The PDK used here is IHP SG13G2 with a modified .lib file: the timing, capacitance and power values were changed, while the .lef, .gds and wire RC files are unchanged. All results below are for the modified .lib, and differ from what the original PDK gives.

$ cat src/rtl/uart8_pkg.sv
// uart8_pkg: shared FSM state encoding, frame/oversampling constants and the 2-of-3 vote.
package uart8_pkg;
  typedef enum logic [1:0] {IDLE, START, DATA, STOP} stateT;
  localparam int OVERSAMPLE = 16;
  localparam int SAMPLE_LO = 7;
  localparam int SAMPLE_MID = 8;
  localparam int SAMPLE_HI = 9;
  localparam int DATA_BITS = 8;
  function automatic logic majority(input logic a, input logic b, input logic c);
    return (a & b) | (a & c) | (b & c);
  endfunction
endpackage

$ cat src/rtl/uart8_baud_gen.sv
// uart8_baud_gen: free-running dividers producing 16x rx and 1x tx baud tick strobes.
module uart8_baud_gen import uart8_pkg::*; #(
  parameter int CLOCK_RATE = 12000000,
  parameter int BAUD_RATE = 9600
) (
  input  logic clk,
  input  logic rst_n,
  output logic rxTick,
  output logic txTick
);
  localparam int RX_DIV = CLOCK_RATE / (OVERSAMPLE * BAUD_RATE);
  localparam int TX_DIV = CLOCK_RATE / BAUD_RATE;
  localparam int RX_W = $clog2(RX_DIV);
  localparam int TX_W = $clog2(TX_DIV);
  logic [RX_W-1:0] rxCnt;
  logic [TX_W-1:0] txCnt;
  assign rxTick = rxCnt == RX_W'(RX_DIV - 1);
  assign txTick = txCnt == TX_W'(TX_DIV - 1);
  always_ff @(posedge clk or negedge rst_n)
    if (!rst_n) begin
      rxCnt <= '0;
      txCnt <= '0;
    end else begin
      rxCnt <= rxTick ? '0 : rxCnt + 1'b1;
      txCnt <= txTick ? '0 : txCnt + 1'b1;
    end
endmodule

$ cat src/rtl/uart8_8n1.sv
// uart8_8n1: full-duplex 8N1 UART, 16x oversampled receiver with mid-bit majority vote.
// Define UART8_TX_EN to include the transmitter; otherwise tx idles high and tx inputs are ignored.
module uart8_8n1 import uart8_pkg::*; #(
  parameter int CLOCK_RATE = 12000000,
  parameter int BAUD_RATE = 9600
) (
  input  logic       clk,
  input  logic       rst_n,
  input  logic       rxEn,
  input  logic       rx,
  output logic       rxBusy,
  output logic       rxDone,
  output logic       rxErr,
  output logic [7:0] out,
  input  logic       txEn,
  input  logic       txStart,
  input  logic [7:0] in,
  output logic       txBusy,
  output logic       txDone,
  output logic       tx
);
  logic rxTick, txTick;
  logic [1:0] rxSync;
  logic rxS;
  stateT rxState, rxNext;
  logic [3:0] rxSample, rxSampleNext;
  logic [2:0] rxBit;
  logic [DATA_BITS-1:0] rxShift;
  logic rxV7, rxV8, rxMaj, rxAt9, rxAt15, rxStartDet, rxStopOk, rxStopBad;

  uart8_baud_gen #(.CLOCK_RATE(CLOCK_RATE), .BAUD_RATE(BAUD_RATE)) baudGen (
    .clk(clk), .rst_n(rst_n), .rxTick(rxTick), .txTick(txTick)
  );

  always_ff @(posedge clk or negedge rst_n)
    if (!rst_n) rxSync <= 2'b11;
    else rxSync <= {rxSync[0], rx};
  assign rxS = rxSync[1];

  always_ff @(posedge clk or negedge rst_n)
    if (!rst_n) rxState <= IDLE;
    else rxState <= rxNext;

  // rxSampleNext is the index of the sample being taken on this tick
  always_comb begin
    rxSampleNext = rxSample + 4'd1;
    rxMaj = majority(rxV7, rxV8, rxS);
    rxAt9 = rxTick && rxSampleNext == 4'(SAMPLE_HI);
    rxAt15 = rxTick && rxSampleNext == 4'(OVERSAMPLE - 1);
    rxNext = rxState;
    case (rxState)
      IDLE:    rxNext = rxTick && !rxS ? START : IDLE;
      START:   rxNext = rxAt9 && rxMaj ? IDLE : rxAt15 ? DATA : START;
      DATA:    rxNext = rxAt15 && rxBit == 3'(DATA_BITS - 1) ? STOP : DATA;
      STOP:    rxNext = rxAt9 ? IDLE : STOP;
      default: rxNext = IDLE;
    endcase
    if (!rxEn) rxNext = IDLE;
  end

  always_comb begin
    rxBusy = rxState != IDLE;
    rxStartDet = rxState == IDLE && rxNext == START;
    rxStopOk = rxState == STOP && rxEn && rxAt9 && rxMaj;
    rxStopBad = rxState == STOP && rxEn && rxAt9 && !rxMaj;
  end

  always_ff @(posedge clk or negedge rst_n)
    if (!rst_n) begin
      rxSample <= '0;
      rxBit <= '0;
      rxShift <= '0;
      rxV7 <= 1'b1;
      rxV8 <= 1'b1;
      rxDone <= 1'b0;
      rxErr <= 1'b0;
      out <= '0;
    end else begin
      rxDone <= rxStopOk;
      rxSample <= rxStartDet ? 4'd0 : rxTick && rxBusy ? rxSampleNext : rxSample;
      rxBit <= rxStartDet ? 3'd0 : rxState == DATA && rxAt15 ? rxBit + 3'd1 : rxBit;
      if (rxTick && rxSampleNext == 4'(SAMPLE_LO)) rxV7 <= rxS;
      if (rxTick && rxSampleNext == 4'(SAMPLE_MID)) rxV8 <= rxS;
      if (rxState == DATA && rxAt9) rxShift <= {rxMaj, rxShift[DATA_BITS-1:1]};
      if (rxStopOk) out <= rxShift;
      rxErr <= rxStartDet ? 1'b0 : rxStopBad ? 1'b1 : rxErr;
    end

`ifdef UART8_TX_EN
  stateT txState, txNext;
  logic [2:0] txBit;
  logic [DATA_BITS-1:0] txData;
  logic txLine, txLineNext;

  always_ff @(posedge clk or negedge rst_n)
    if (!rst_n) txState <= IDLE;
    else txState <= txNext;

  // In START the line stays high until the first tick; a low line means the start bit is out
  always_comb begin
    txNext = txState;
    case (txState)
      IDLE:    txNext = txStart ? START : IDLE;
      START:   txNext = txTick && !txLine ? DATA : START;
      DATA:    txNext = txTick && txBit == 3'(DATA_BITS - 1) ? STOP : DATA;
      STOP:    txNext = txTick ? IDLE : STOP;
      default: txNext = IDLE;
    endcase
    if (!txEn) txNext = IDLE;
  end

  always_comb begin
    txBusy = txState != IDLE;
    txLineNext = txState == IDLE || txNext == IDLE || txNext == STOP ? 1'b1 :
                 !txTick ? txLine :
                 txNext == START ? 1'b0 :
                 txData[txState == START ? 3'd0 : txBit + 3'd1];
  end

  always_ff @(posedge clk or negedge rst_n)
    if (!rst_n) begin
      txBit <= '0;
      txData <= '0;
      txLine <= 1'b1;
      txDone <= 1'b0;
    end else begin
      txData <= txState == IDLE && txNext == START ? in : txData;
      txBit <= txState == START ? 3'd0 : txState == DATA && txTick ? txBit + 3'd1 : txBit;
      txLine <= txLineNext;
      txDone <= txState == STOP && txTick && txEn;
    end
  assign tx = txLine;
`else
  logic unusedTx;
  assign unusedTx = ^{txEn, txStart, in, txTick};
  assign txBusy = 1'b0;
  assign txDone = 1'b0;
  assign tx = 1'b1;
`endif
endmodule

$ cat config.mk
export PLATFORM = ihp-sg13g2
export DESIGN_NAME = uart8_8n1
export DESIGN_NICKNAME = d
export VERILOG_FILES = /design/src/rtl/uart8_pkg.sv /design/src/rtl/uart8_baud_gen.sv /design/src/rtl/uart8_8n1.sv
export SDC_FILE = /design/constraint.sdc
export NUM_CORES = 1
export LEC_CHECK = 0
export ABC_AREA = 1
export CAP_MARGIN = 20
export CORE_ASPECT_RATIO = 1.1
export CORE_MARGIN = 20
export CORE_UTILIZATION = 61
export DETAILED_ROUTE_END_ITERATION = 8
export DONT_BUFFER_PORTS = 1
export GPL_ROUTABILITY_DRIVEN = 1
export LIB_FILES = /design/modified/sg13g2_stdcell_typ_1p20V_25C.lib
export PLACE_DENSITY = 0.81
export SYNTH_ARGS = -nofsm -noshare
export SYNTH_HDL_FRONTEND = slang
export SYNTH_SLANG_ARGS = --single-unit
$ cat constraint.sdc
create_clock -name clk -period 2.7 [get_ports clk]
set_input_delay 0.675 -clock clk [delete_from_list [all_inputs] [get_ports clk]]
set_output_delay 0.675 -clock clk [all_outputs]
set_load 0.01 [all_outputs]
$ cat ihp-sg13g2_excerpts/config.mk
# From ihp-sg13g2/config.mk (excerpt)
# A value set with ?= is a default, which the design's own settings replace.
export DONT_USE_CELLS += \
sg13g2_lgcp_1 \
sg13g2_sighold \
sg13g2_slgcp_1 \
sg13g2_dfrbp_2
export IO_PLACER_V ?= Metal2
export IO_PLACER_H ?= Metal3
export MIN_ROUTING_LAYER    ?= Metal2
export MAX_ROUTING_LAYER    ?= Metal5
$ cat ihp-sg13g2_excerpts/tech.lef
# From ihp-sg13g2/lef/sg13g2_tech.lef (excerpt)
LAYER Metal1
  TYPE ROUTING ;
  DIRECTION HORIZONTAL ;
  PITCH 0.42 ;
  WIDTH 0.16 ;
END Metal1
LAYER Metal2
  TYPE ROUTING ;
  DIRECTION VERTICAL ;
  PITCH 0.48 ;
  WIDTH 0.20 ;
END Metal2
LAYER Metal3
  TYPE ROUTING ;
  DIRECTION HORIZONTAL ;
  PITCH 0.42 ;
  WIDTH 0.20 ;
END Metal3
LAYER Metal4
  TYPE ROUTING ;
  DIRECTION VERTICAL ;
  PITCH 0.48 ;
  WIDTH 0.20 ;
END Metal4
LAYER Metal5
  TYPE ROUTING ;
  DIRECTION HORIZONTAL ;
  PITCH 0.42 ;
  WIDTH 0.20 ;
END Metal5
# From ihp-sg13g2/lef/sg13g2_stdcell.lef (excerpt)
SITE CoreSite
  CLASS CORE ;
  SIZE 0.48 BY 3.78 ;
END CoreSite
$ cat ihp-sg13g2_excerpts/setRC.tcl
# From ihp-sg13g2/setRC.tcl (excerpt)
# Resistance in kohm and capacitance in pF, per um of wire. Final timing uses extracted values instead.
set_layer_rc -layer Metal2 -resistance 2.53519E-03 -capacitance 1.69121E-04
set_layer_rc -layer Metal3 -resistance 1.54329E-03 -capacitance 1.82832E-04
set_layer_rc -layer Metal4 -resistance 6.31424E-04 -capacitance 1.66454E-04
set_layer_rc -layer Metal5 -resistance 6.84051E-04 -capacitance 8.57431E-05
set_wire_rc -signal -resistance 2.07259E-03 -capacitance 1.73072E-04
set_wire_rc -clock -resistance 2.48603E-03 -capacitance 1.44812E-04
$ cat ihp-sg13g2_excerpts/modified/cells.lib
/* modified .lib: these are not the original PDK's values */
/* Excerpt of the modified library that the flow read. It holds, for a selection of cell families,
   the type with the most instances after synthesis of the first run. It also covers part of the
   worst setup path after layout of the first run. Some of that path's arcs have their delay table,
   with only the index points near the path's slews and loads. Further tables are examples, with
   their first few index points only. Everything else is left out. */
/* /design/modified/sg13g2_stdcell_typ_1p20V_25C.lib (modified) */
library (sg13g2_stdcell_typ_1p20V_25C) {
  delay_model : table_lookup;
  capacitive_load_unit (1,pf);
  leakage_power_unit : "1pW";
  time_unit : "1ns";
  voltage_unit : "1V";
  input_threshold_pct_fall : 50;
  input_threshold_pct_rise : 50;
  nom_voltage : 1.2;
  output_threshold_pct_fall : 50;
  output_threshold_pct_rise : 50;
  slew_lower_threshold_pct_fall : 20;
  slew_lower_threshold_pct_rise : 20;
  slew_upper_threshold_pct_fall : 80;
  slew_upper_threshold_pct_rise : 80;
  power_lut_template (POWER_7x7ds1) {
    variable_1 : input_transition_time;
    variable_2 : total_output_net_capacitance;
  }
  lu_table_template (TIMING_DELAY_7x7ds1) {
    variable_1 : input_net_transition;
    variable_2 : total_output_net_capacitance;
  }
  power_lut_template (passive_POWER_7x1ds1) {
    variable_1 : input_transition_time;
  }
  cell (sg13g2_a21oi_1) {
    area : 9.072;
    cell_leakage_power : 235.823;
    pin (Y) {
      direction : "output";
      function : "!((A1*A2)+B1)";
      timing () {
        related_pin : "A1";
        timing_sense : negative_unate;
        timing_type : combinational;
        cell_rise (TIMING_DELAY_7x7ds1) {
          index_1 ("0.0186, 0.0966");
          index_2 ("0.001, 0.0234");
          values ( \
            "0.0844384, 0.321665", \
            "0.130766, 0.380092" \
          );
        }
      }
    }
    pin (A1) {
      direction : "input";
      capacitance : 0.00316462;
    }
    pin (A2) {
      direction : "input";
      capacitance : 0.00320196;
    }
    pin (B1) {
      direction : "input";
      capacitance : 0.0030222;
    }
  }
  cell (sg13g2_and2_1) {
    area : 9.072;
    cell_leakage_power : 184.397;
    pin (X) {
      direction : "output";
      function : "(A*B)";
      timing () {
        related_pin : "A";
        timing_sense : positive_unate;
        timing_type : combinational;
        cell_rise (TIMING_DELAY_7x7ds1) {
          index_1 ("0.0186, 0.0966");
          index_2 ("0.001, 0.0234");
          values ( \
            "0.0769051, 0.156695", \
            "0.114245, 0.195164" \
          );
        }
      }
    }
    pin (A) {
      direction : "input";
      capacitance : 0.00292394;
    }
    pin (B) {
      direction : "input";
      capacitance : 0.00291654;
    }
  }
  cell (sg13g2_buf_1) {
    area : 7.2576;
    cell_leakage_power : 226.15;
    pin (X) {
      direction : "output";
      function : "A";
      timing () {
        related_pin : "A";
        timing_sense : positive_unate;
        timing_type : combinational;
        cell_rise (TIMING_DELAY_7x7ds1) {
          index_1 ("0.0186, 0.0966, 0.174");
          index_2 ("0.001, 0.0234, 0.039");
          values ( \
            "0.054671, 0.126847, 0.17478", \
            "0.0912717, 0.164151, 0.212163", \
            "0.114167, 0.187857, 0.235777" \
          );
        }
      }
    }
    pin (A) {
      direction : "input";
      capacitance : 0.00212759;
    }
  }
  cell (sg13g2_dfrbpq_1) {
    area : 48.9888;
    cell_leakage_power : 1118.03;
    pin (Q) {
      direction : "output";
      function : "IQ";
      timing () {
        related_pin : "CLK";
        timing_sense : non_unate;
        timing_type : rising_edge;
        cell_fall (TIMING_DELAY_7x7ds1) {
          index_1 ("0.0186, 0.0966, 0.174");
          index_2 ("0.001, 0.0234");
          values ( \
            "0.248399, 0.33668", \
            "0.308949, 0.397433", \
            "0.349655, 0.438092" \
          );
        }
      }
    }
    pin (CLK) {
      direction : "input";
      capacitance : 0.00216035;
      internal_power () {
        rise_power (passive_POWER_7x1ds1) {
          index_1 ("0.0186, 0.0966, 0.174");
          values ( \
            "0.00751182, 0.00724914, 0.00726709" \
          );
        }
      }
    }
    pin (D) {
      direction : "input";
      capacitance : 0.0011073;
    }
    pin (RESET_B) {
      direction : "input";
      capacitance : 0.00396759;
    }
    ff (IQ,IQN) {
      clear : "RESET_B'";
      clocked_on : "CLK";
      next_state : "D";
    }
  }
  cell (sg13g2_inv_1) {
    area : 5.4432;
    cell_leakage_power : 124.116;
    pin (Y) {
      direction : "output";
      function : "!(A)";
      timing () {
        related_pin : "A";
        timing_sense : negative_unate;
        timing_type : combinational;
        cell_rise (TIMING_DELAY_7x7ds1) {
          index_1 ("0.0966, 0.174");
          index_2 ("0.001, 0.0234");
          values ( \
            "0.0549701, 0.175783", \
            "0.0682538, 0.222221" \
          );
        }
      }
    }
    pin (A) {
      direction : "input";
      capacitance : 0.00329757;
    }
  }
  cell (sg13g2_mux2_1) {
    area : 18.144;
    cell_leakage_power : 332.558;
    pin (X) {
      direction : "output";
      function : "(!S*A0)+(S*A1)";
      timing () {
        related_pin : "A0";
        timing_sense : positive_unate;
        timing_type : combinational;
        cell_rise (TIMING_DELAY_7x7ds1) {
          index_1 ("0.0186, 0.0966, 0.174");
          index_2 ("0.001, 0.0234, 0.039");
          values ( \
            "0.0785401, 0.148746, 0.192875", \
            "0.113845, 0.184382, 0.228606", \
            "0.13787, 0.209294, 0.253661" \
          );
        }
      }
    }
    pin (A0) {
      direction : "input";
      capacitance : 0.00233566;
    }
    pin (A1) {
      direction : "input";
      capacitance : 0.00242307;
    }
    pin (S) {
      direction : "input";
      capacitance : 0.00424226;
    }
  }
  cell (sg13g2_nand2_1) {
    area : 7.2576;
    cell_leakage_power : 133.243;
    pin (Y) {
      direction : "output";
      function : "!(A*B)";
      internal_power () {
        related_pin : "B";
        rise_power (POWER_7x7ds1) {
          index_1 ("0.0186, 0.0966, 0.174");
          index_2 ("0.001, 0.0234");
          values ( \
            "0.00212915, 0.00229019", \
            "0.00196264, 0.0021416", \
            "0.00208962, 0.00207429" \
          );
        }
      }
    }
    pin (A) {
      direction : "input";
      capacitance : 0.00251076;
    }
    pin (B) {
      direction : "input";
      capacitance : 0.00259096;
    }
  }
  cell (sg13g2_nand3_1) {
    area : 9.072;
    pin (Y) {
      direction : "output";
      function : "!(A*B*C)";
      timing () {
        related_pin : "A";
        timing_sense : negative_unate;
        timing_type : combinational;
        cell_fall (TIMING_DELAY_7x7ds1) {
          index_1 ("0.0186, 0.0966, 0.174, 0.3294");
          index_2 ("0.001, 0.0234, 0.039");
          values ( \
            "0.0478833, 0.196465, 0.297904", \
            "0.0756685, 0.236618, 0.338635", \
            "0.0933402, 0.275039, 0.379074", \
            "0.117879, 0.339216, 0.453575" \
          );
        }
      }
    }
    pin (A) {
      direction : "input";
      capacitance : 0.0025054;
    }
    pin (B) {
      direction : "input";
      capacitance : 0.00261826;
    }
    pin (C) {
      direction : "input";
      capacitance : 0.00259188;
    }
  }
  cell (sg13g2_nor2_1) {
    area : 7.2576;
    cell_leakage_power : 83.7527;
    pin (Y) {
      direction : "output";
      function : "!(A+B)";
      timing () {
        related_pin : "B";
        timing_sense : negative_unate;
        timing_type : combinational;
        cell_rise (TIMING_DELAY_7x7ds1) {
          index_1 ("0.0186, 0.0966, 0.174");
          index_2 ("0.001, 0.0234, 0.039");
          values ( \
            "0.0411147, 0.194745, 0.299253", \
            "0.0676492, 0.235698, 0.340322", \
            "0.0819821, 0.274281, 0.380398" \
          );
        }
      }
    }
    pin (A) {
      direction : "input";
      capacitance : 0.00261498;
    }
    pin (B) {
      direction : "input";
      capacitance : 0.00251039;
    }
  }
  cell (sg13g2_o21ai_1) {
    area : 9.072;
    cell_leakage_power : 157.034;
    pin (Y) {
      direction : "output";
      function : "!((A1+A2)*B1)";
      timing () {
        related_pin : "A1";
        timing_sense : negative_unate;
        timing_type : combinational;
        cell_rise (TIMING_DELAY_7x7ds1) {
          index_1 ("0.0186, 0.0966, 0.174");
          index_2 ("0.001, 0.0234, 0.039");
          values ( \
            "0.101599, 0.339913, 0.503096", \
            "0.144929, 0.389169, 0.552781", \
            "0.173104, 0.431323, 0.595534" \
          );
        }
      }
      internal_power () {
        related_pin : "B1";
        rise_power (POWER_7x7ds1) {
          index_1 ("0.0186, 0.0966, 0.174");
          index_2 ("0.001, 0.0234");
          values ( \
            "0.00182971, 0.00238457", \
            "0.00166401, 0.00212956", \
            "0.00182421, 0.00197327" \
          );
        }
      }
    }
    pin (A1) {
      direction : "input";
      capacitance : 0.00364127;
    }
    pin (A2) {
      direction : "input";
      capacitance : 0.00360785;
    }
    pin (B1) {
      direction : "input";
      capacitance : 0.0034664;
    }
  }
  cell (sg13g2_tiehi) {
    area : 7.2576;
    cell_leakage_power : 115.552;
    pin (L_HI) {
      direction : "output";
      function : "1";
    }
  }
  cell (sg13g2_xnor2_1) {
    area : 14.5152;
    cell_leakage_power : 407.063;
    pin (Y) {
      direction : "output";
      function : "!(A^B)";
      timing () {
        related_pin : "A";
        timing_sense : non_unate;
        timing_type : combinational;
        cell_rise (TIMING_DELAY_7x7ds1) {
          index_1 ("0.0186, 0.0966, 0.174");
          index_2 ("0.001, 0.0234, 0.039");
          values ( \
            "0.069083, 0.236747, 0.350961", \
            "0.104061, 0.2776, 0.392276", \
            "0.12579, 0.312886, 0.428553" \
          );
        }
      }
    }
    pin (A) {
      direction : "input";
      capacitance : 0.00432878;
    }
    pin (B) {
      direction : "input";
      capacitance : 0.003918;
    }
  }
}
# results with the modified .lib
### Use of the excerpt's cells after synthesis of the first run

Cells by type
* dfrbpq_1: count 38, area 1861.6 um2
* nand2_1: count 37, area 268.5 um2
* inv_1: count 24, area 130.6 um2
* nor2_1: count 18, area 130.6 um2
* o21ai_1: count 15, area 136.1 um2
* nand3_1: count 12, area 108.9 um2
* and2_1: count 5, area 45.4 um2
* mux2_1: count 4, area 72.6 um2
* a21oi_1: count 3, area 27.2 um2
* buf_1: count 3, area 21.8 um2
* xnor2_1: count 2, area 29.0 um2
* tiehi: count 1, area 7.3 um2
* other types (14): count 35, area 373.8 um2
* total: count 197, area 3213.3 um2

### Worst setup path after layout of the first run, arc by arc

With extracted wires. A load is pins plus wire; the timer also models wire resistance, so a delay can differ from the table's value at that load.

* path type: register to register
* clock arrival at the launching flip-flop: 0.2353 ns

Arcs
* dfrbpq_1: pins CLK -> Q, edges rise -> fall, wire delay to the input 0.0000 ns, slew at the input 0.0408 ns, load capacitance 0.0191 pF, cell delay 0.3368 ns, arrival at the output 0.5721 ns
* inv_1: pins A -> Y, edges fall -> rise, wire delay to the input 0.0002 ns, slew at the input 0.1067 ns, load capacitance 0.0075 pF, cell delay 0.0932 ns, arrival at the output 0.6655 ns
* nand2_1: pins A -> Y, edges rise -> fall, wire delay to the input 0.0000 ns, slew at the input 0.0730 ns, load capacitance 0.0032 pF, cell delay 0.0615 ns, arrival at the output 0.7271 ns
* nor2_1: pins B -> Y, edges fall -> rise, wire delay to the input 0.0000 ns, slew at the input 0.0479 ns, load capacitance 0.0036 pF, cell delay 0.0694 ns, arrival at the output 0.7965 ns
* nand3_1: pins B -> Y, edges rise -> fall, wire delay to the input 0.0000 ns, slew at the input 0.0626 ns, load capacitance 0.0076 pF, cell delay 0.1193 ns, arrival at the output 0.9158 ns
* nor2_1: pins B -> Y, edges fall -> rise, wire delay to the input 0.0001 ns, slew at the input 0.0993 ns, load capacitance 0.0206 pF, cell delay 0.2160 ns, arrival at the output 1.1319 ns
* nand3_1: pins A -> Y, edges rise -> fall, wire delay to the input 0.0004 ns, slew at the input 0.2200 ns, load capacitance 0.0048 pF, cell delay 0.1335 ns, arrival at the output 1.2658 ns
* nand3_1: pins C -> Y, edges fall -> rise, wire delay to the input 0.0000 ns, slew at the input 0.1026 ns, load capacitance 0.0085 pF, cell delay 0.0977 ns, arrival at the output 1.3636 ns
* nand3_1: pins A -> Y, edges rise -> fall, wire delay to the input 0.0001 ns, slew at the input 0.0724 ns, load capacitance 0.0354 pF, cell delay 0.3025 ns, arrival at the output 1.6661 ns
* nor2b_2: pins B_N -> Y, edges fall -> fall, wire delay to the input 0.0002 ns, slew at the input 0.3351 ns, load capacitance 0.0026 pF, cell delay 0.1974 ns, arrival at the output 1.8637 ns

* arrival: 1.8637 ns
* required time: 2.7532 ns
* slack: 0.8895 ns

# results with the modified .lib
==> results by group, run 1 <==
Timing
  • Relative slew slack: 0.866
  • Final setup TNS: 0 ns
  • F_max: 552 MHz
  • RSZ-0062 raised after global routing: no
  • Final worst path period share: 0.671
  • Min Tclk post-route: 1.81 ns
  • Worst-margin pin slew: between 0.3 and 0.4 ns
  • Fin. max-slew vios: 0
  • Final setup vio count: 0
  • Max-fanout violation count: 0
  • Worst hold slack: 0.321 ns
  • Hold Fails Final Rpt: 0
  • Max Clock Skew: approximately 0.0068 ns

Worst setup path
  • Number of stages on the worst setup path: 9
  • CP arrival: 1.86 ns
  • Crit path buf inv count: 1
  • CP Launch Point: rxSample[0]
  • CP Launch Type: flop
  • R2r setup slk: roughly 0.89 ns
  • Worst r2r src: rxSample[0]
  • Worst path max stage delay: roughly 0.34 ns
  • CP Class: reg -> reg
  • Most frequent CP cell: nand3_1
  • Reg2reg end: rxErr
  • Worst setup endpoint: rxErr
  • CP Cell Sequence: inv_1, nand2_1, nor2_1, nand3_1, nor2_1, nand3_1, nand3_1, nand3_1, nor2b_2
  • CP Data Required Time: 2.75 ns
  • Reg2reg path depth: 9
  • Slowest library cell on the worst path: dfrbpq_1
  • Worst Path Max Fanout: 8
  • Family with the most delay on the worst path: simple AND/OR/NAND/NOR gates
  • CP endpoint kind: flop

CTS
  • CTS tree: built
  • Clock Tree Buf Depth: 2
  • Post-CTS setup buffer count: 0
  • CTS Buf Count: 9
  • Worst-path clk slew: 0.04 ns
  • Cts repair resizes: 0
  • CTS H-Tree Depth: 3
  • Root buffer cell: buf_4
  • CTS Sinks: 38
  • Hold buffers post-CTS: 0
  • Clock Latency Late Sink: between 0.2 and 0.25 ns

Finish
  • Register area: 1860 µm²
  • FILL cells: 230
  • ANT cells: 0
  • Share of cells above drive strength 1: 0.117
  • Finished Core Util: 0.674
  • Nets: 219
  • Non-filler instance count after layout: roughly 200
  • Finished Cell Area: between 3000 and 4000 µm²
  • Area grow syn2layout: 3.33%
  • Multi-input gate area: 1130 µm²

Drt
  • Initial DRC count: 72
  • Top Metal Used: Metal4
  • Metal3 wire length: 1800 µm
  • Via count: 1221
  • Metal4 routed WL: 56 µm
  • Antenna viol nets, final: 0
  • Vias per cell: 5.96
  • # DRC: 0
  • WL/cell: 20.6 µm
  • Drt first pass iters: 4
  • Final WL: 4220 µm
  • WL Metal2: 2370 µm

Global routing
  • Initial antenna violation count: 0
  • Largest net degree at the start of global routing: 39
  • First-pass GRT wire length: 7210 µm
  • Gr ovfl total: 0
  • Vias in the first global route: 1248
  • GR Util All Layers: 0.0497

Yosys
  • Cell count after synthesis: 197
  • Mapped Area: 3210 µm²
  • Yosys warns: 1
  • Unique masters post-synth: 26
  • Post-Syn Area per Cell: 16.3 µm²
  • Register area share after synthesis: 0.579
  • Synth Register Bits: 38

Run status
  • Run status: finished clean

Floorplan
  • Die ar.: 12700 µm²
  • # rows: 19
  • Tapcell count: 0
  • I/O pin count: 28
  • Die width: 109 µm
  • CORE AREA: 4930 µm²
  • Die height: 116 µm
  • Starting density of the core: 0.652

Pwr
  • Pleak: 232 nW
  • Peak VDD IR: 1.38 mV
  • PwrDens: between 200 and 250 nW/µm²

Placement
  • Final HPWL DP: 3080 µm
  • Placed cells: 194
  • DP Area: 3180 µm²
  • Port Buf Inserts: 0
  • Gpl congestion: 0.508

Run
  • MaxCap Viol Count: 0

Worst hold path
  • Hold Crit Class: reg -> reg
-- layout make-up --
type,count,share of cell area
Clock buffer,11,0.0437
Inverter,26,0.0448
Multi-Input combinational cell,125,0.340
Sequential cell,38,0.561
Tie cell,3,0.00656
Timing Repair Buffer,2,0.00437
-- power breakdown --
group / switching [W] / internal [W] / total [W]
clock network: 0.000107 / 0.000108 / 0.000215
logic: 0.00000268 / 0.00000145 / 0.00000415
registers: 0.00000381 / 0.000510 / 0.000514
total: 0.000114 / 0.000619 / 0.000733
-- metal layers --
layer	vias up	GRT usage
Metal4	0	0
Metal2	552	0.133
Metal3	16	0.0735
Metal1	653	-
Metal5	-	0
-- worst register-to-register path: stages, from the launching register on --
cell and delay, ns:
dfrbpq_1 0.34, inv_1 0.09, nand2_1 0.06, nor2_1 0.07
nand3_1 0.12, nor2_1 0.22, nand3_1 0.13, nand3_1 0.10
nand3_1 0.30, nor2b_2 0.20
-- cells by family (layout without fill, tap and decap cells) --
group | Yosys count | after routing | share of synthesized area
xor gates and xnor gates | 4 | 4 | 0.0181
muxes | 4 | 4 | 0.0226
and+or+nand+nor | 99 | 99 | 0.260
DFF | 38 | 38 | 0.579
buffers and inverters | 32 | 39 | 0.0649
AOI/OAI and AO/OA | 18 | 18 | 0.0508
other | 2 | 3 | 0.00452
-- registers in the layout, indices dropped and copies added (netlist names) --
signal         flops
rxBit              3
out                8
baudGen.rxCnt      7
rxState            2
rxErr              1
rxShift            8
rxV7               1
rxV8               1
rxDone             1
rxSync             2
rxSample           4
-- placed cells by master, fill, tap and decap left out, types with 5 or more instances in the layout --
cell | netlist | final
o21ai_1 | 15 | 15
nand2_2 | 6 | 6
buf_4 | 2 | 9
inv_1 | 24 | 24
nor3_1 | 6 | 6
dfrbpq_1 | 38 | 38
nand3_1 | 12 | 12
and2_1 | 5 | 5
nand2_1 | 37 | 37
nor2_1 | 18 | 18
-- Yosys cell counts --
| cell type | number | area, µm² |
|---|---|---|
| dfrbpq_1 | 38 | 1860 |
| nand2_1 | 37 | 269 |
| inv_1 | 24 | 131 |
| nor2_1 | 18 | 131 |
| o21ai_1 | 15 | 136 |
| nand3_1 | 12 | 109 |
| nand2_2 | 6 | 65.3 |
| nor3_1 | 6 | 54.4 |
| and2_1 | 5 | 45.4 |
| mux2_1 | 4 | 72.6 |
| nor2_2 | 4 | 43.5 |
| nor2b_1 | 4 | 36.3 |
| a21oi_1 | 3 | 27.2 |
| buf_1 | 3 | 21.8 |
| nor2b_2 | 3 | 38.1 |
| buf_4 | 2 | 29.0 |
| nand2b_1 | 2 | 18.1 |
| xnor2_1 | 2 | 29.0 |
| xor2_1 | 2 | 29.0 |
| and3_1 | 1 | 12.7 |
| buf_2 | 1 | 9.07 |
| inv_2 | 1 | 7.26 |
| inv_4 | 1 | 10.9 |
| nand3b_1 | 1 | 12.7 |
| tiehi | 1 | 7.26 |
| tielo | 1 | 7.26 |
-- per-stage QoR --
| stage | worst slack [ns] | total power, W |
|---|---|---|
| 2_1_floorplan | 1.25 | 0.000522 |
| 3_3_place_gp | 0.966 | 0.000523 |
| 3_5_place_dp | 0.929 | 0.000524 |
| 4_1_cts | 0.880 | 0.000738 |
| 5_1_grt | 0.676 | 0.000760 |
| 6_report | 0.890 | 0.000733 |
-- how the worst min path moves through the flow --
stage	start	to	slack (ns)	depth (start not counted)
after floorplan	rxSync[0]	rxSync[1]	0.30	0
after global placement	rxSync[0]	rxSync[1]	0.30	0
after detailed placement	rxSync[0]	rxSync[1]	0.30	0
after CTS	rxSync[0]	rxSync[1]	0.32	0
after global routing	rxSync[0]	rxSync[1]	0.33	0
final	rxSync[0]	rxSync[1]	0.32	0
Power figures use the tool's default switching activity.
==> run 2: changes to the inputs <==
--- a/config.mk
+++ b/config.mk
@@ -9,12 +9,12 @@
 export CAP_MARGIN = 20
 export CORE_ASPECT_RATIO = 1.1
 export CORE_MARGIN = 20
-export CORE_UTILIZATION = 61
+export CORE_UTILIZATION = 55
 export DETAILED_ROUTE_END_ITERATION = 8
 export DONT_BUFFER_PORTS = 1
 export GPL_ROUTABILITY_DRIVEN = 1
 export LIB_FILES = /design/modified/sg13g2_stdcell_typ_1p20V_25C.lib
-export PLACE_DENSITY = 0.81
+export PLACE_DENSITY = 0.77
 export SYNTH_ARGS = -nofsm -noshare
 export SYNTH_HDL_FRONTEND = slang
 export SYNTH_SLANG_ARGS = --single-unit
==> constraint.sdc (replaced) <==
create_clock -name clk -period 1.6 [get_ports clk]
set_input_delay 0.4 -clock clk [delete_from_list [all_inputs] [get_ports clk]]
set_output_delay 0.4 -clock clk [all_outputs]
set_load 0.01 [all_outputs]
# results with the modified .lib
==> run 2 against run 1 <==
The run now ends with setup timing unresolved. Register-to-register slack got worse by 0.90 ns. Hold slack got worse by 0.094 ns. Count of clock-buffer cells in the layout unchanged. Sequential share of layout area decreased by 5.8 points. Wire length increased by 18%. Clock power increased by 67%. Critical endpoint is now rxSample[3].
==> results by group, run 2 (synthesis gave the netlist of run 1 again) <==
Worst setup path
  • Worst Path Max Fanout: 4
  • CP arrival: roughly 1.7 ns
  • CP endpoint kind: flop
  • Reg2reg end: rxSample[3]
  • R2r setup slk: -0.01 ns
  • CP Class: reg -> reg
  • CP Launch Point: baudGen.rxCnt[1]
  • Reg2reg path depth: 12
  • Worst r2r src: baudGen.rxCnt[1]
  • CP Launch Type: flop
  • CP Data Required Time: 1.65 ns
  • Worst setup endpoint: rxSample[3]

CTS
  • Clock Latency Late Sink: 0.24 ns
  • CTS Buf Count: 9
  • Worst-path clk slew: 0.04 ns
  • CTS Sinks: 38
  • CTS tree: built
  • Clock Tree Buf Depth: 2
  • CTS H-Tree Depth: 3
  • Root buffer cell: buf_4
  • Hold buffers post-CTS: 0

Finish
  • Largest registers: out: 8 flops, rxShift: 8 flops, baudGen.rxCnt: 7 flops
  • Area grow syn2layout: 16.1%
  • Most frequent cells in the layout: 36 x buf_1, 32 x nand2_1, 31 x dfrbpq_1, 19 x inv_1, 15 x o21ai_1
  • ANT cells: 0
  • Finished Cell Area: 3730 µm²
  • Nets: 257
  • Share of cells above drive strength 1: 0.235
  • Commonest non-fill, non-tap cell in the layout: buf_1

Timing
  • Final worst path period share: 1.01
  • Worst hold slack: 0.227 ns
  • Min Tclk post-route: 1.61 ns
  • F_max: about 620 MHz
  • Hold Fails Final Rpt: 0
  • Max-fanout violation count: 0
  • Relative slew slack: 0.906
  • Fin. max-slew vios: 0
  • Max Clock Skew: 0.00344 ns
  • RSZ-0062 raised after global routing: yes
  • Setup WS post-layout: -0.0109 ns
  • Worst-margin pin slew: 0.237 ns
  • Final setup vio count: 3

Global routing
  • Gr ovfl total: 0
  • Largest net degree at the start of global routing: 39
  • First-pass GRT wire length: ~8300 µm
  • Initial antenna violation count: 0
  • GR Util All Layers: 0.0561
  • Vias in the first global route: 1399

Drt
  • Antenna viol nets, final: 0
  • Via count: 1359
  • WL/cell: just over 20 µm
  • # DRC: 0
  • Final WL: slightly below 5000 µm
  • Metal4 routed WL: a little over 90 µm
  • Metal3 wire length: ~1900 µm
  • Drt first pass iters: 4
  • Initial DRC count: 76
  • WL Metal2: ~3000 µm
  • Vias per cell: 5.59

Worst hold path
  • Hold Crit Class: in -> reg
  • Hold_sp: rx

Placement
  • Final HPWL DP: 3440 µm
  • DP Area: 3340 µm²
  • Port Buf Inserts: 0
  • Gpl congestion: 0.481
  • Worst slack at placement: -0.0776 ns

Floorplan
  • Starting density of the core: 0.586
  • Tapcell count: 0
  • I/O pin count: 28
  • Die ar.: between 10000 and 15000 µm²
  • Die width: 113 µm
  • # rows: 20
  • Die height: 120 µm
  • CORE AREA: approximately 5500 µm²

Pwr
  • Pleak: 255 nW
  • Peak VDD IR: about 2.0 mV
  • PwrDens: 331 nW/µm²

Run status
  • Failing checks: setup timing
  • Run status: finished with violations

Run
  • MaxCap Viol Count: 0
-- run 2: cell types whose count changed in the layout (fill, tap and decap cells not counted), sizes merged --
cell  delta
buf     +38
-- run 2: layout make-up --
cell class	count	area (µm²)
sequential	38	1870
fill	262	1750
multi-input combinational	125	1190
timing repair buffer	40	341
inverter	26	158
clock buffer	11	145
tie	3	21.8
-- run 2: worst min-delay path by stage --
stage	end	depth (start not counted)	slack, ns
after floorplan	rxSync[1]	0	0.30
after global placement	rxSync[1]	0	0.30
after detailed placement	rxSync[1]	0	0.30
after CTS	rxSync[0]	1	0.22
after global routing	rxSync[0]	1	0.21
final	rxSync[0]	1	0.23
-- run 2: stage by stage --
step | total power [W] | TNS (ns) | cells | utilization
3_3_place_gp | 0.000883 | 0 | 217 | 0.610
5_1_grt | 0.00129 | -1.24 | 243 | 0.681
6_report | 0.00124 | -0.0265 | 243 | 0.681
4_1_cts | 0.00125 | 0 | 243 | 0.663
3_5_place_dp | 0.000884 | -0.429 | 217 | 0.610
2_1_floorplan | 0.000882 | 0 | 198 | -
-- run 2: power breakdown --
| part | switching [W] | internal (W) | total [W] |
|---|---|---|---|
| Sequential | 0.00000667 | 0.000862 | 0.000869 |
| Clock | 0.000178 | 0.000182 | 0.000360 |
| Combinational | 0.00000486 | 0.00000247 | 0.00000737 |
| Total | 0.000190 | 0.00105 | 0.00124 |
-- run 2: critical path, cell delays in order, from the launching register on --
cell,delay (ns)
dfrbpq_1,0.28
buf_1,0.11
nor2_2,0.09
nand2_2,0.09
nor2_2,0.09
buf_1,0.10
nand3_1,0.08
nor2b_2,0.12
nand3_1,0.05
nand3_1,0.16
buf_2,0.15
nand3_1,0.05
nand2_1,0.06
-- run 2: layer usage --
metal   GRT usage  vias to the layer above  part of all wire
Metal1          -                      726                 -
Metal2      0.160                      616              0.59
Metal3     0.0760                       17              0.39
Metal4          0                        0             0.018
Metal5          0                        -                 0
-- run 2: what timing repair did --
action                                  CTS  global route
pin swaps                                 7            15
endpoints found under the hold margin     0             0
setup buffers                            15             3
gates resized for setup                  10            27
endpoints found under the setup margin   11            26
cloned                                    0             0
==> run 3: changes to the inputs <==
--- a/config.mk
+++ b/config.mk
@@ -7,14 +7,16 @@
 export LEC_CHECK = 0
 export ABC_AREA = 1
 export CAP_MARGIN = 20
+export CELL_PAD_IN_SITES_DETAIL_PLACEMENT = 1
+export CELL_PAD_IN_SITES_GLOBAL_PLACEMENT = 2
 export CORE_ASPECT_RATIO = 1.1
 export CORE_MARGIN = 20
-export CORE_UTILIZATION = 55
+export CORE_UTILIZATION = 36
 export DETAILED_ROUTE_END_ITERATION = 8
 export DONT_BUFFER_PORTS = 1
 export GPL_ROUTABILITY_DRIVEN = 1
 export LIB_FILES = /design/modified/sg13g2_stdcell_typ_1p20V_25C.lib
-export PLACE_DENSITY = 0.77
+export PLACE_DENSITY_LB_ADDON = 0.1
 export SYNTH_ARGS = -nofsm -noshare
 export SYNTH_HDL_FRONTEND = slang
 export SYNTH_SLANG_ARGS = --single-unit
# results with the modified .lib
==> run 3 against run 2 <==
The run still ends with setup timing unresolved. Hold slack got worse by 0.0031 ns. Die area increased by 33%. Sequential power barely moved. Clock power up 4%. Register-to-register slack lost 0.04 ns. Largest power group unchanged. Critical path depth increased by 1. Global-route usage is 1.1 points lower.
==> results by group, run 3 (synthesis gave the netlist of run 1 again) <==
Global routing
  • First-pass GRT wire length: 9010 µm
  • Vias in the first global route: around 1500
  • GR Util All Layers: 0.0446
  • Initial antenna violation count: 0
  • Largest net degree at the start of global routing: 39
  • Gr ovfl total: 0

Worst setup path
  • Slowest library cell on the worst path: dfrbpq_2
  • CP Cell Sequence: buf_2, nand3_1, nand2_1, nand2_2, buf_1, nor2_2, nor2b_1, nand2_1, nand3_1, nand3_1, buf_4, nand3_1, nand2_1
  • R2r setup slk: -0.05 ns
  • CP endpoint kind: flop
  • Most frequent CP cell: nand3_1
  • CP arrival: 1.70 ns
  • CP Data Required Time: 1.65 ns
  • CP Launch Type: flop
  • CP Class: reg -> reg
  • Worst path max stage delay: 0.35 ns
  • Worst Path Max Fanout: 7

Run status
  • Run status: finished with violations
  • Failing checks: setup timing

Floorplan
  • I/O pin count: 28
  • Tapcell count: 0
  • Die width: 130 µm
  • Die ar.: 18100 µm²
  • Die height: 139 µm
  • # rows: 25
  • Starting density of the core: 0.379
  • CORE AREA: 8480 µm²

Drt
  • WL/cell: roughly 22 µm
  • Initial DRC count: 53
  • Drt first pass iters: 4
  • WL Metal2: 3260 µm
  • Metal3 wire length: roughly 2200 µm
  • Antenna viol nets, final: 0
  • Metal4 routed WL: 78 µm
  • # DRC: 0
  • Final WL: 5580 µm
  • Via count: approximately 1400
  • Vias per cell: between 5 and 6

Timing
  • Relative slew slack: 0.912
  • Max-fanout violation count: 0
  • Worst-margin pin slew: roughly 0.22 ns
  • Hold Fails Final Rpt: 0
  • Max Clock Skew: approximately 0.0048 ns
  • F_max: 607 MHz
  • Fin. max-slew vios: 0
  • Final worst path period share: 1.03
  • Final setup vio count: 12
  • Min Tclk post-route: 1.65 ns
  • Worst hold slack: approximately 0.22 ns
  • Setup WS post-layout: -0.0486 ns
  • RSZ-0062 raised after global routing: yes

Placement
  • Final HPWL DP: 3910 µm
  • Port Buf Inserts: 0
  • DP Area: 3430 µm²
  • Gpl congestion: 0.493

Pwr
  • PwrDens: 327 nW/µm²
  • Peak VDD IR: 2.23 mV
  • Reg power frac: 0.693
  • Pwr Total: 0.00125 W
  • Logic pwr share: 0.006
  • Clock power share: 0.301
  • Pleak: 559 nW
  • NetSw: 0.000205 W
  • Internal: 0.00104 W
  • Sw Ratio: 0.164

Finish
  • Most frequent cells in the layout: 41 x buf_1, 34 x dfrbpq_1, 33 x nand2_1, 19 x inv_1, 15 x o21ai_1
  • Commonest non-fill, non-tap cell in the layout: buf_1
  • Finished Cell Area: approximately 3800 µm²
  • Largest registers: out: 8 flops, rxShift: 8 flops, baudGen.rxCnt: 7 flops
  • Finished Core Util: 0.451
  • ANT cells: 0
  • Share of cells above drive strength 1: 0.221
  • Nets: 267
  • Area grow syn2layout: 19.0%

CTS
  • Clock Latency Late Sink: 0.24 ns
  • CTS Sinks: 38
  • Clock Tree Buf Depth: 2
  • CTS Buf Count: 9
  • CTS tree: built
  • Worst-path clk slew: roughly 0.050 ns
  • Root buffer cell: buf_4
  • CTS H-Tree Depth: 3

Worst hold path
  • Hold Crit Class: in -> reg

Run
  • MaxCap Viol Count: 0
[run 3: worst paths after layout]
path                              from     endpoint  depth (start not counted)
min in group asynchronous        rst_n  rxSample[0]                          0
max reg2reg                rxSample[0]  rxSample[1]                         13
min reg2reg                  rxSync[0]    rxSync[1]                          0
min                                 rx    rxSync[0]                          1
max in group asynchronous        rst_n       out[0]                          0
max                        rxSample[0]  rxSample[1]                         13
[run 3: power groups by stage]
| stage | Clock (W) | Combinational [W] | Sequential (W) |
|---|---|---|---|
| after global routing | 0.000428 | 0.00000907 | 0.000867 |
| after CTS | 0.000388 | 0.00000692 | 0.000867 |
| after detailed placement | 0 | 0.00000689 | 0.000877 |
| final | 0.000376 | 0.00000737 | 0.000867 |
| after global placement | 0 | 0.00000616 | 0.000877 |
| after floorplan | 0 | 0.00000682 | 0.000875 |
[run 3: layout make-up]
| class | count | area [µm²] |
|---|---|---|
| inverter | 26 | 158 |
| fill | 603 | 4660 |
| timing repair buffer | 50 | 452 |
| tie | 3 | 21.8 |
| multi-input combinational | 125 | 1180 |
| clock buffer | 11 | 145 |
| sequential | 38 | 1870 |
[run 3: layer usage]
layer	part of all wire	vias to the layer above	global-route usage
Metal3	0.40	15	0.0668
Metal5	0	-	0
Metal1	-	757	-
Metal2	0.58	597	0.119
Metal4	0.014	0	0.000263
[run 3: through the flow]
stage / cells / worst slack (ns) / TNS, ns
finish: 253 / -0.0486 / -0.291
CTS: 247 / -0.0241 / -0.0493
detailed placement: 226 / -0.0844 / -0.686
global placement: 226 / -0.0189 / -0.0341
floorplan: 198 / 0.152 / 0
global route: 253 / -0.190 / -3.15
[run 3: critical path, delay by kind of cell, from the launching register on]
kind	cells	cell delay [ns]
buffers and inverters	3	0.36
AND/OR/NAND/NOR	10	0.77
flip-flops	1	0.35
[run 3: what timing repair did]
item / 4_1_cts / 5_1_grt
gates cloned: 0 / 0
setup buffers: 11 / 7
endpoints found under the setup margin: 20 / 25
resized for setup: 13 / 20
endpoints found under the hold margin: 0 / 0
hold buffers: 0 / 0
pin swaps: 6 / 11
